--- src/rtl/ooo_pkg.sv ---
// Shared types and helpers for the decoder-to-dispatch interface:
// register-field encoding, the micro-op record and field decode helpers.
package ooo_pkg;

  localparam int REG_FIELD_W = 5;
  localparam int REG_IDX_W   = 4;
  localparam int FUID_W      = 4;
  localparam int FLAG_W      = 8;
  localparam int NUM_SRC     = 2;

  // Register field: {idx, active}. All-zero means "no register".
  typedef logic [REG_FIELD_W-1:0] reg_field_t;

  typedef struct packed {
    reg_field_t [NUM_SRC-1:0] readregs;
    reg_field_t               writereg;
    logic [FLAG_W-1:0]        flags;
    logic [FUID_W-1:0]        fuid;
  } uop_t;

  // A field names a register only when its low bit is set.
  function automatic logic reg_active(input reg_field_t field);
    return field[0];
  endfunction

  // Architectural register index carried in the upper bits of a field.
  function automatic logic [REG_IDX_W-1:0] reg_idx(input reg_field_t field);
    return field[REG_FIELD_W-1:1];
  endfunction

endpackage

--- src/rtl/dispatch_scoreboard_scoreboard.sv ---
// Pending-write scoreboard: one bit per architectural register, set when a
// writing micro-op issues and cleared on writeback. Also answers whether a
// held micro-op's registers are hazard-free, including same-cycle writeback
// bypass.
module dispatch_scoreboard_scoreboard
  import ooo_pkg::*;
#(
  parameter int NUM_REGS = 16
) (
  input  logic                      clk,
  input  logic                      rst,
  input  logic                      flush,
  input  logic                      wb_valid,
  input  reg_field_t                wb_reg,
  input  logic                      set_valid,
  input  reg_field_t                set_reg,
  input  reg_field_t [NUM_SRC-1:0]  query_readregs,
  input  reg_field_t                query_writereg,
  output logic                      query_ready,
  output logic [NUM_REGS-1:0]       pending
);

  logic [NUM_REGS-1:0] pending_r;
  logic [NUM_REGS-1:0] pending_next_s;
  logic [NUM_SRC-1:0]  src_clear_s;
  logic                dst_clear_s;

  // A field is clear if unused, not pending, or written back this very cycle.
  function automatic logic field_clear(
    input reg_field_t          field,
    input logic [NUM_REGS-1:0] pend,
    input logic                wbv,
    input reg_field_t          wbr
  );
    logic bypass;
    bypass = wbv && reg_active(wbr) && (wbr == field);
    return !reg_active(field) || !pend[reg_idx(field)] || bypass;
  endfunction

  // Hazard query for every source and the destination of the held op.
  always_comb begin
    src_clear_s = {NUM_SRC{1'b0}};
    for (int i = 0; i < NUM_SRC; i++) begin
      src_clear_s[i] = field_clear(query_readregs[i], pending_r, wb_valid, wb_reg);
    end
    dst_clear_s = field_clear(query_writereg, pending_r, wb_valid, wb_reg);
  end

  assign query_ready = (&src_clear_s) && dst_clear_s;
  assign pending     = pending_r;

  // Next scoreboard: writeback clear first, then issue set, so a set wins.
  always_comb begin
    pending_next_s = pending_r;
    if (wb_valid && reg_active(wb_reg)) begin
      pending_next_s[reg_idx(wb_reg)] = 1'b0;
    end else begin
      pending_next_s = pending_r;
    end
    if (set_valid && reg_active(set_reg)) begin
      pending_next_s[reg_idx(set_reg)] = 1'b1;
    end else begin
      pending_next_s[0] = pending_next_s[0];
    end
  end

  // Scoreboard register; flush and reset wipe every outstanding write.
  always_ff @(posedge clk) begin
    if (rst || flush) begin
      pending_r <= {NUM_REGS{1'b0}};
    end else begin
      pending_r <= pending_next_s;
    end
  end

endmodule

--- src/rtl/dispatch_scoreboard.sv ---
// Dispatch stage: holds one decoded micro-op and issues it to the
// functional-unit bus once RAW/WAW register hazards and FU-busy are clear.
// Counts cycles in which a held op could not issue.
module dispatch_scoreboard
  import ooo_pkg::*;
#(
  parameter int NUM_REGS = 16,
  parameter int NUM_FU   = 16,
  parameter int STALL_W  = 16
) (
  input  logic                      clk,
  input  logic                      rst,
  input  logic                      in_valid,
  output logic                      in_ready,
  input  reg_field_t [NUM_SRC-1:0]  in_readregs,
  input  reg_field_t                in_writereg,
  input  logic [FLAG_W-1:0]         in_flags,
  input  logic [FUID_W-1:0]         in_fuid,
  output logic                      out_valid,
  input  logic                      out_ready,
  output reg_field_t [NUM_SRC-1:0]  out_readregs,
  output reg_field_t                out_writereg,
  output logic [FLAG_W-1:0]         out_flags,
  output logic [FUID_W-1:0]         out_fuid,
  input  logic [NUM_FU-1:0]         fu_busy,
  input  logic                      wb_valid,
  input  reg_field_t                wb_reg,
  input  logic                      flush,
  output logic [NUM_REGS-1:0]       pending,
  output logic [STALL_W-1:0]        stall_cycles
);

  uop_t               hold_r;
  logic               hold_valid_r;
  logic [STALL_W-1:0] stall_r;

  uop_t in_uop_s;
  logic regs_clear_s;
  logic fu_free_s;
  logic issue_ok_s;
  logic fire_s;
  logic in_ready_s;
  logic accept_s;

  dispatch_scoreboard_scoreboard #(
    .NUM_REGS(NUM_REGS)
  ) u_scoreboard (
    .clk           (clk),
    .rst           (rst),
    .flush         (flush),
    .wb_valid      (wb_valid),
    .wb_reg        (wb_reg),
    .set_valid     (fire_s),
    .set_reg       (hold_r.writereg),
    .query_readregs(hold_r.readregs),
    .query_writereg(hold_r.writereg),
    .query_ready   (regs_clear_s),
    .pending       (pending)
  );

  // Pack the incoming decoder fields into one micro-op record.
  always_comb begin
    in_uop_s.readregs = in_readregs;
    in_uop_s.writereg = in_writereg;
    in_uop_s.flags    = in_flags;
    in_uop_s.fuid     = in_fuid;
  end

  // Issue/accept handshake; nothing issues or is accepted while flushing.
  always_comb begin
    fu_free_s  = !fu_busy[hold_r.fuid];
    issue_ok_s = hold_valid_r && regs_clear_s && fu_free_s && !flush;
    fire_s     = issue_ok_s && out_ready;
    in_ready_s = !flush && (!hold_valid_r || fire_s);
    accept_s   = in_valid && in_ready_s;
  end

  // Output view of the hold register; zero whenever the stage is empty.
  always_comb begin
    out_valid    = issue_ok_s;
    in_ready     = in_ready_s;
    stall_cycles = stall_r;
    if (hold_valid_r) begin
      out_readregs = hold_r.readregs;
      out_writereg = hold_r.writereg;
      out_flags    = hold_r.flags;
      out_fuid     = hold_r.fuid;
    end else begin
      out_readregs = {NUM_SRC{5'b00000}};
      out_writereg = 5'b00000;
      out_flags    = 8'h00;
      out_fuid     = 4'h0;
    end
  end

  // One-entry hold stage: capture on accept, empty on issue or flush.
  always_ff @(posedge clk) begin
    if (rst) begin
      hold_valid_r <= 1'b0;
      hold_r       <= '0;
    end else if (flush) begin
      hold_valid_r <= 1'b0;
    end else if (accept_s) begin
      hold_valid_r <= 1'b1;
      hold_r       <= in_uop_s;
    end else if (fire_s) begin
      hold_valid_r <= 1'b0;
    end else begin
      hold_valid_r <= hold_valid_r;
    end
  end

  // Saturating count of cycles a held op was blocked; survives flush.
  always_ff @(posedge clk) begin
    if (rst) begin
      stall_r <= {STALL_W{1'b0}};
    end else if (hold_valid_r && !issue_ok_s && (stall_r != {STALL_W{1'b1}})) begin
      stall_r <= stall_r + {{(STALL_W-1){1'b0}}, 1'b1};
    end else begin
      stall_r <= stall_r;
    end
  end

endmodule

--- config.mk ---
export PLATFORM = ihp-sg13g2
export DESIGN_NAME = dispatch_scoreboard
export DESIGN_NICKNAME = d
export VERILOG_FILES = /design/src/rtl/ooo_pkg.sv /design/src/rtl/dispatch_scoreboard_scoreboard.sv /design/src/rtl/dispatch_scoreboard.sv
export SDC_FILE = /design/constraint.sdc
export NUM_CORES = 1
export LEC_CHECK = 0
export ABC_AREA = 0
export CORE_MARGIN = 24
export CORE_UTILIZATION = 38
export DETAILED_ROUTE_END_ITERATION = 16
export DONT_BUFFER_PORTS = 1
export GPL_TIMING_DRIVEN = 0
export SLEW_MARGIN = 15
export SYNTH_ARGS = -nofsm -noshare
export SYNTH_HDL_FRONTEND = slang
export SYNTH_SLANG_ARGS = --single-unit
export TNS_END_PERCENT = 50
--- constraint.sdc ---
create_clock -name clk -period 1.5 [get_ports clk]
set_input_delay 0.075 -clock clk [delete_from_list [all_inputs] [get_ports clk]]
set_output_delay 0.075 -clock clk [all_outputs]
set_load 0.1 [all_outputs]
==> metrics.csv, run 1 <==
metric,value,unit
leak pwr,653.4,nW
RD Place Congestion,0.5490,
vias,3530,
min Tclk post-route,2082,ps
area taken by multi-input logic gates,3847,sq um
worst slew pin tran,879.0,ps
Final HPWL DP,15.25,mm
1st-iter DRT viols,217,
input/output buffers,0,
num tapcells,0,
Hold Crit Start,flush,
Critical Path Start,u_scoreboard.pending[14],
final setup margin,-581.6,ps
die area,34850,sq um
total power,4.122,mW
status,"complete, but fails checks",
Pins Over Slew Limit,0,
max-cap violation count,0,
Final Hold Fails,0,
fin nets,625,
worst path arrival time,2010,ps
PwrDens,443.4,nW/um^2
Post-Syn Area,7308,sq um
Routed Antenna Nets,0,
clk slew on worst S/H paths,30,ps
clock root buffer,buf_4,
vias in the first global route,3711,
core area,18810,sq um
WS Path Type,flop to output port,
Ys Warns,1,
largest net degree at the start of global routing,17,
CTS tree,built,
period utilization,1.388,
r2r startpoint,u_scoreboard.pending[14],
Worst Hold Class,input port to flop,
Routed WL per cell,32.61,microns
gr ovfl total,0,
TritonCTS buffer count,17,
fraction of layout cells with a size suffix above 1,0.1798,
Critical Path Fanout Max,5,
FP Rows,36,
failing checks,"max-fanout violations, negative setup slack",
Sequential cell area,2977,sq um
CTS sink count,60,
Via density,6.045,
die width,186.7,microns
Detailed Route WL,19.04,mm
Synth Instances,429,
initial antenna violation count,0,
GRT Total Usage,0.07623,
first-pass GRT wire length,28.22,mm
# IOs,115,
most frequent cells in the layout,"nor2b_1 (61), tiehi (60), buf_1 (51)",
Fillers,1083,
Seq cells post-synth,60,
Worst slew margin,0.6494,
RSZ-0062 raised after global routing,true,
kind of end point of the critical path,output port,
register area share after synthesis,0.4022,
Peak Freq,480.4,MHz
clock latency on the worst-skew pair,340,ps
chip height,186.7,microns
P&R area growth vs syn,27.18,%
"commonest non-fill, non-tap cell in the layout",nor2b_1,
Max Root-Sink Buffers,2,
Final Util,0.4941,
synth unique cells,29,
drt drc,0,
Critical Path Source Type,flop,
syn_area_per_cell,17.04,sq um
max-fanout violation count,1,
Starting Density,0.3885,
Setup Skew,6.604,ps
maximum VDD drop,3.856,mV
required time of the critical path,1420,ps
Setup TNS,-23750,ps
fin area,9295,sq um
ant diodes,0,
Final Setup Violations,63,
iteration count of the initial detailed-routing pass,4,
DP Area,7969,sq um
CTS HTree Levels,4,
## logic make-up (layout without fill, tap and decap cells)
group                  after synthesis  after routing  synth area share
flip-flops                          60             60            0.4022
AO/OA/AOI/OAI                       51             51           0.07224
multiplexers                        53             53            0.1807
other                                1             60         0.0009931
AND/OR/NAND/NOR                    190            190            0.2351
XOR/XNOR                            13             13           0.02582
buffers and inverters               61            157           0.08292
## state kept, by name, summed over array words and instances, names as in the netlist
register / count
stall_cycles: 16
hold_r: 27
u_scoreboard.pending: 16
hold_valid_r: 1
## layout make-up
class | instances | area share
inverter | 20 | 0.01171
clock buffer | 28 | 0.05075
multi-input combinational | 307 | 0.4138
timing repair buffer | 66 | 0.09936
sequential | 60 | 0.3203
tie | 60 | 0.04685
clock inverter | 4 | 0.002342
buffer | 39 | 0.05485
## layer usage
metal   wire, microns  vias to the layer above  GRT usage
Metal1              -                     1776          -
Metal2           9224                     1647     0.1805
Metal3           9066                      103     0.1270
Metal4            732                        4   0.003659
Metal5             17                        -          0
## where the power goes
part,total (mW),internal (mW),switching [mW]
logic,0.465,0.247,0.218
registers,2.24,2.22,0.0262
clock network,1.42,0.894,0.521
total,4.12,3.36,0.765
## critical path, stage by stage (launching register included)
cell and delay, ps:
dfrbpq_2 330, mux4_1 250, mux4_1 210, a221oi_1 200, nand3_1 130, buf_4 110, buf_8 70, a21oi_2 350
## Yosys cell counts
cell type	number	area (sq um)
nand4_1	9	97.98
a221oi_1	2	29.03
and4_1	5	72.58
a21oi_2	1	14.52
buf_8	1	23.59
buf_1	20	145.2
nor2b_1	61	553.4
xor2_1	12	174.2
o21ai_1	12	108.9
nand3_1	36	326.6
nand3b_1	1	12.70
buf_16	3	136.1
a21o_1	13	165.1
buf_4	7	101.6
nor2_1	22	159.7
xnor2_1	1	14.52
nor4_1	1	10.89
dfrbpq_1	60	2939
buf_2	10	90.72
mux4_1	18	685.8
nor4_2	1	21.77
mux2_1	35	635.0
nor3_1	8	72.58
a21oi_1	22	199.6
nand2_1	15	108.9
and2_1	31	281.2
tiehi	1	7.258
inv_1	20	108.9
a22oi_1	1	10.85
## stage by stage
stage / std cells / setup WS (ps) / hold WS (ps)
3_5_place_dp: 513 / -1252 / 177.5
5_1_grt: 584 / -719.1 / 47.97
6_report: 584 / -581.6 / 47.38
3_3_place_gp: 488 / -533.0 / 178.9
2_1_floorplan: 488 / -323.0 / 169.5
4_1_cts: 584 / -631.5 / 31.51
## final timing paths
kind              cells after the start  slack (ps)                 endpoint
hold / removal                        5          50  u_scoreboard.pending[0]
hold reg to reg                       2         390                hold_r[9]
setup / recovery                      7        -580                 in_ready
setup reg to reg                     13        -550               hold_r[25]
## what timing repair did
| item | in CTS | in global routing |
|---|---|---|
| endpoints found under the setup margin | 82 | 80 |
| endpoints found under the hold margin | 28 | 0 |
| setup buffers | 12 | 2 |
| pin swaps | 14 | 11 |
| resized for setup | 61 | 5 |
| hold buffers | 28 | 0 |
No activity file was read; power rests on OpenSTA's default activity.
==> run 2, diff against run 1 <==
CAP_MARGIN = 20   (was not set)
CORE_UTILIZATION = 55   (was 38)
PLACE_DENSITY = 0.75   (was not set)
==> metrics.csv, run 2 (synthesis results as in run 1) <==
metric,value,unit,change
vias in the first global route,3579,,was 3711
CP cell instances,"mux4_1, mux4_1, a221oi_1, nand3_1, buf_4, buf_8, buf_16, a21oi_2",,"was mux4_1, mux4_1, a221oi_1, nand3_1, buf_4, buf_8, a21oi_2"
RD Place Congestion,0.6000,,was 0.5490
Critical Path Source Type,flop,,unchanged
CTS tree,built,,unchanged
max FFs per register,27,,unchanged
Setup TNS,-24740,ps,was -23750 ps
period utilization,1.433,,was 1.388
die width,163.3,microns,was 186.7 microns
most frequent cells in the layout,"nor2b_1 (61), tiehi (60), buf_1 (55)",,"was nor2b_1 (61), tiehi (60), buf_1 (51)"
1st-iter DRT viols,208,,was 217
Final Util,0.7464,,was 0.4941
failing checks,"max-fanout violations, negative setup slack",,unchanged
r2r startpoint,u_scoreboard.pending[14],,unchanged
TritonCTS buffer count,17,,unchanged
max-cap violation count,0,,unchanged
Final Setup Violations,63,,unchanged
Final HPWL DP,13.99,mm,was 15.25 mm
Final Hold Fails,0,,unchanged
worst reg2reg path depth,13,,unchanged
Setup Skew,6.160,ps,was 6.604 ps
"Slowest-stage cell, CP",a21oi_2,,unchanged
Metal2 WL,9.224,mm,unchanged
Critical Path Fanout Max,5,,unchanged
kind of end point of the critical path,output port,,unchanged
fraction of layout cells with a size suffix above 1,0.1786,,was 0.1798
area taken by multi-input logic gates,3837,sq um,was 3847 sq um
GRT Total Usage,0.09330,,was 0.07623
first-pass GRT wire length,26.93,mm,was 28.22 mm
CP Capture Point,in_ready,,unchanged
clk slew on worst S/H paths,30,ps,about the same
routed wl Metal4,928,microns,was 732 microns
critical path's largest stage delay,350,ps,about the same
FP Rows,29,,was 36
PwrDens,435.0,nW/um^2,was 443.4 nW/um^2
Pins Over Slew Limit,0,,unchanged
worst slew pin tran,886.9,ps,was 879.0 ps
"reg-to-reg slack, setup",-560,ps,was -550 ps
Routed WL per cell,30.68,microns,was 32.61 microns
CTS sink count,60,,unchanged
Top Layer Used,Metal4,,was Metal5
Crit path depth,8,,was 7
Sequential cell area,2979,sq um,was 2977 sq um
max-fanout violation count,1,,unchanged
leak pwr,277.0,nW,was 653.4 nW
WS Path Type,flop to output port,,unchanged
min Tclk post-route,2149,ps,was 2082 ps
largest net degree at the start of global routing,17,,unchanged
Worst Hold Class,input port to flop,,unchanged
Via density,6.026,,was 6.045
Starting Density,0.5787,,was 0.3885
family with the most delay on the worst path,compound AO/OA/AOI/OAI gates,,unchanged
CTS HTree Levels,4,,unchanged
ant diodes,0,,unchanged
chip height,163.3,microns,was 186.7 microns
clock latency on the worst-skew pair,330,ps,was 340 ps
drt drc,0,,unchanged
Worst R2R End,hold_r[11],,was hold_r[25]
Worst Hold Slack,42.14,ps,was 47.38 ps
die area,26660,sq um,was 34850 sq um
Max Root-Sink Buffers,2,,unchanged
num tapcells,0,,unchanged
RSZ-0062 raised after global routing,true,,unchanged
input/output buffers,0,,unchanged
Routed Antenna Nets,0,,unchanged
Detailed Route WL,18.04,mm,was 19.04 mm
clock root buffer,buf_4,,unchanged
# IOs,115,,unchanged
Critical path buffers and inverters,3,,was 2
status,"complete, but fails checks",,unchanged
vias,3543,,was 3530
maximum VDD drop,7.806,mV,was 3.856 mV
core area,12630,sq um,was 18810 sq um
required time of the critical path,1420,ps,about the same
largest register by flop count,hold_r,,unchanged
Fillers,523,,was 1083
worst path arrival time,2070,ps,was 2010 ps
"commonest non-fill, non-tap cell in the layout",nor2b_1,,unchanged
gr ovfl total,0,,unchanged
P&R area growth vs syn,28.97,%,was 27.18%
Critical Path Start,u_scoreboard.pending[14],,unchanged
Worst slew margin,0.6463,,was 0.6494
iteration count of the initial detailed-routing pass,4,,unchanged
Metal3 wire length,7.888,mm,was 9.066 mm
Peak Freq,465.3,MHz,was 480.4 MHz
final setup margin,-649.2,ps,was -581.6 ps
fin nets,630,,was 625
Crit path top cell by count,mux4_1,,unchanged
initial antenna violation count,0,,unchanged
[run 2: changes by cell type in the layout (fill, tap and decap cells not counted), sizes merged]
cell / before / now
buf: 105 / 109
[run 2: where the power goes]
group | switching (mW) | internal [mW]
Clock | 0.501 | 0.885
Sequential | 0.0246 | 2.22
Combinational | 0.218 | 0.256
[run 2: worst min-delay path, stage by stage]
cell and delay [ps]:
nor2_1 20, buf_1 80, nand2_1 50, a21oi_1 30, a21o_1 80
[run 2: metrics by stage]
stage	instances	total power, mW	setup slack [ps]	cell area (sq um)
2_1_floorplan	488	2.566	-323.0	7787
3_3_place_gp	488	2.615	-489.9	7787
3_5_place_dp	513	2.638	-1196	7969
4_1_cts	586	4.103	-689.3	9326
5_1_grt	588	4.236	-773.7	9426
6_report	588	4.100	-649.2	9426
[run 2: cell type report]
type                            count  share of cell area
Multi-Input combinational cell    307              0.4071
Tie cell                           60             0.04620
Clock buffer                       27             0.04928
Inverter                           20             0.01155
Clock inverter                      4            0.002310
Timing Repair Buffer               71              0.1122
Sequential cell                    60              0.3161
Buffer                             39             0.05525
[run 2: timing repair]
action	4_1_cts	5_1_grt
setup endpoints to repair	82	71
hold endpoints to repair	28	0
resized for setup	61	14
setup buffers	15	5
hold buffers	28	0
pin swaps	12	13
[run 2: how the worst min path moves through the flow]
stage,cells past startpoint,slack [ps],end,startpoint
floorplan,2,170,hold_valid_r,in_valid
CTS,5,20,u_scoreboard.pending[1],flush
detailed placement,2,180,hold_valid_r,in_valid
global route,5,30,u_scoreboard.pending[1],flush
global placement,2,180,hold_valid_r,in_valid
finish,5,40,u_scoreboard.pending[1],flush
[run 2: layer usage]
| metal | GRT usage | up-vias |
|---|---|---|
| Metal5 | 0 | - |
| Metal3 | 0.1407 | 143 |
| Metal4 | 0.005821 | 0 |
| Metal2 | 0.2381 | 1616 |
| Metal1 | - | 1784 |
==> run 3, diff against run 2 <==
PLACE_DENSITY = 0.72   (was 0.75)
clock period = 2.2 ns   (was 1.5 ns; I/O delays follow)
==> metrics.csv, run 3 (synthesis results as in run 1) <==
metric,value,unit,change
Worst Hold Slack,85.63,ps,was 42.14 ps
die area,26660,sq um,unchanged
Critical Path Fanout Max,5,,unchanged
Final Util,0.7102,,was 0.7464
"commonest non-fill, non-tap cell in the layout",nor2b_1,,unchanged
vias in the first global route,3556,,was 3579
maximum VDD drop,4.423,mV,was 7.806 mV
RD Place Congestion,0.5897,,was 0.6000
Sequential cell area,2977,sq um,was 2979 sq um
P_int,2.217,mW,was 3.356 mW
Critical path buffers and inverters,3,,unchanged
Starting Density,0.5787,,unchanged
Worst Hold Class,input port to flop,,unchanged
CP cell instances,"mux4_1, mux4_1, a221oi_1, nand3_1, buf_4, buf_8, buf_16, a21oi_2",,unchanged
Crit path top cell by count,mux4_1,,unchanged
fraction of layout cells with a size suffix above 1,0.1232,,was 0.1786
Flop pwr share,0.567,,was 0.546
drt drc,0,,unchanged
largest net degree at the start of global routing,17,,unchanged
Setup Skew,10.31,ps,was 6.160 ps
first-pass GRT wire length,27.11,mm,was 26.93 mm
area taken by multi-input logic gates,3761,sq um,was 3837 sq um
gr ovfl total,0,,unchanged
kind of end point of the critical path,output port,,unchanged
critical path's largest stage delay,360,ps,was 350 ps
FP Rows,29,,unchanged
family with the most delay on the worst path,compound AO/OA/AOI/OAI gates,,unchanged
CTS HTree Levels,4,,unchanged
largest register by flop count,hold_r,,unchanged
Final Setup Violations,1,,was 63
worst path arrival time,2100,ps,was 2070 ps
Peak Freq,452.6,MHz,
Via density,6.111,,was 6.026
Worst slew margin,0.6406,,was 0.6463
clock root buffer,buf_4,,unchanged
Routed WL per cell,31.75,microns,was 30.68 microns
max FFs per register,27,,unchanged
failing checks,"max-fanout violations, negative setup slack",,unchanged
Final Hold Fails,0,,unchanged
die width,163.3,microns,unchanged
Net Sw Frac,0.1771,,was 0.1813
Critical Path Source Type,flop,,unchanged
max-fanout violation count,1,,unchanged
ant diodes,0,,unchanged
fin nets,620,,was 630
P&R area growth vs syn,22.72,%,was 28.97%
clk slew on worst S/H paths,30,ps,about the same
period utilization,1.004,,
Pins Over Slew Limit,0,,unchanged
status,"complete, but fails checks",,unchanged
sw power,0.4774,mW,was 0.7433 mW
Routed Antenna Nets,0,,unchanged
RSZ-0062 raised after global routing,true,,unchanged
TritonCTS buffer count,17,,unchanged
GRT Total Usage,0.09402,,was 0.09330
CTS sink count,60,,unchanged
core area,12630,sq um,unchanged
initial antenna violation count,0,,unchanged
min Tclk post-route,2209,ps,
input/output buffers,0,,unchanged
leak pwr,285.7,nW,was 277.0 nW
CTS tree,built,,unchanged
1st-iter DRT viols,320,,was 208
max-cap violation count,0,,unchanged
Final HPWL DP,14.25,mm,was 13.99 mm
worst slew pin tran,901.1,ps,was 886.9 ps
"Slowest-stage cell, CP",a21oi_2,,unchanged
# IOs,115,,unchanged
required time of the critical path,2090,ps,was 1420 ps
PwrDens,300.5,nW/um^2,was 435.0 nW/um^2
final setup margin,-9.381,ps,was -649.2 ps
Logic pwr share,0.110,,was 0.116
chip height,163.3,microns,unchanged
vias,3471,,was 3543
WS Path Type,flop to output port,,unchanged
Detailed Route WL,18.03,mm,was 18.04 mm
most frequent cells in the layout,"nor2b_1 (61), tiehi (60), buf_1 (43)",,"was nor2b_1 (61), tiehi (60), buf_1 (55)"
clock power share,0.322,,was 0.338
Max Root-Sink Buffers,2,,unchanged
Fillers,586,,was 523
num tapcells,0,,unchanged
iteration count of the initial detailed-routing pass,5,,was 4
clock latency on the worst-skew pair,330,ps,about the same
## run 3: cell types whose count changed in the layout (fill, tap and decap cells not counted), moves of 2 or more
| cell | delta |
|---|---|
| and2_2 | -17 |
| a21oi_1 | +4 |
| nor2_2 | -3 |
| buf_16 | -4 |
| buf_8 | -7 |
| nor2_1 | +3 |
| buf_1 | -12 |
| a21oi_2 | -4 |
| buf_4 | +5 |
| buf_2 | -2 |
| and2_1 | +17 |
## run 3: per-layer routing
metal   GRT usage  routed length, microns  vias up
Metal1          -                       -     1756
Metal2     0.2455                    9671     1592
Metal3     0.1421                    7610      121
Metal4          0                     720        2
Metal5          0                      29        -
## run 3: through the flow
step	cells	worst slack [ps]	total power, mW	TNS, ps	area, sq um
floorplan	488	177.9	1.746	0	7742
global placement	488	-43.64	1.781	-43.64	7742
detailed placement	513	-488.1	1.797	-10240	7923
CTS	565	-44.27	2.704	-44.27	8923
global route	568	-138.8	2.779	-169.5	8969
finish	568	-9.381	2.695	-9.381	8969
## run 3: worst register-to-register path, stage delays in order (launching register included)
cell      delay, ps
dfrbpq_2        360
and4_1          210
buf_2           100
and4_1          170
buf_2           110
and4_1          200
and4_1          190
a221oi_1         80
buf_4           120
buf_4            80
buf_2           120
nand3_1          80
mux2_1          180
## run 3: area by class of cell
| cell class | count | share of cell area |
|---|---|---|
| Buffer | 41 | 0.05725 |
| Multi-Input combinational cell | 307 | 0.4194 |
| Tie cell | 60 | 0.04855 |
| Clock buffer | 17 | 0.04370 |
| Sequential cell | 60 | 0.3320 |
| Timing Repair Buffer | 59 | 0.08456 |
| Clock inverter | 4 | 0.002428 |
| Inverter | 20 | 0.01214 |
## run 3: what timing repair did
action | 4_1_cts | 5_1_grt
resized for setup | 33 | 5
endpoints found under the hold margin | 28 | 0
pin swaps | 4 | 4
endpoints found under the setup margin | 37 | 25
setup buffers | 3 | 3
hold buffers | 28 | 0
## run 3: final timing paths
kind,startpoint,to,slack (ps),depth (start not counted)
hold / removal,in_valid,hold_r[7],90,4
hold reg to reg,hold_r[11],hold_r[11],390,2
setup reg to reg,stall_cycles[0],stall_cycles[12],90,12
setup / recovery,u_scoreboard.pending[15],in_ready,-9,8
## run 3: power by group through the flow
stage               logic, mW  registers [mW]  clock network, mW
floorplan               0.210            1.54                  0
global placement        0.241            1.54                  0
detailed placement      0.257            1.54                  0
CTS                     0.292            1.53              0.883
global route            0.318            1.53              0.932
finish                  0.298            1.53              0.868
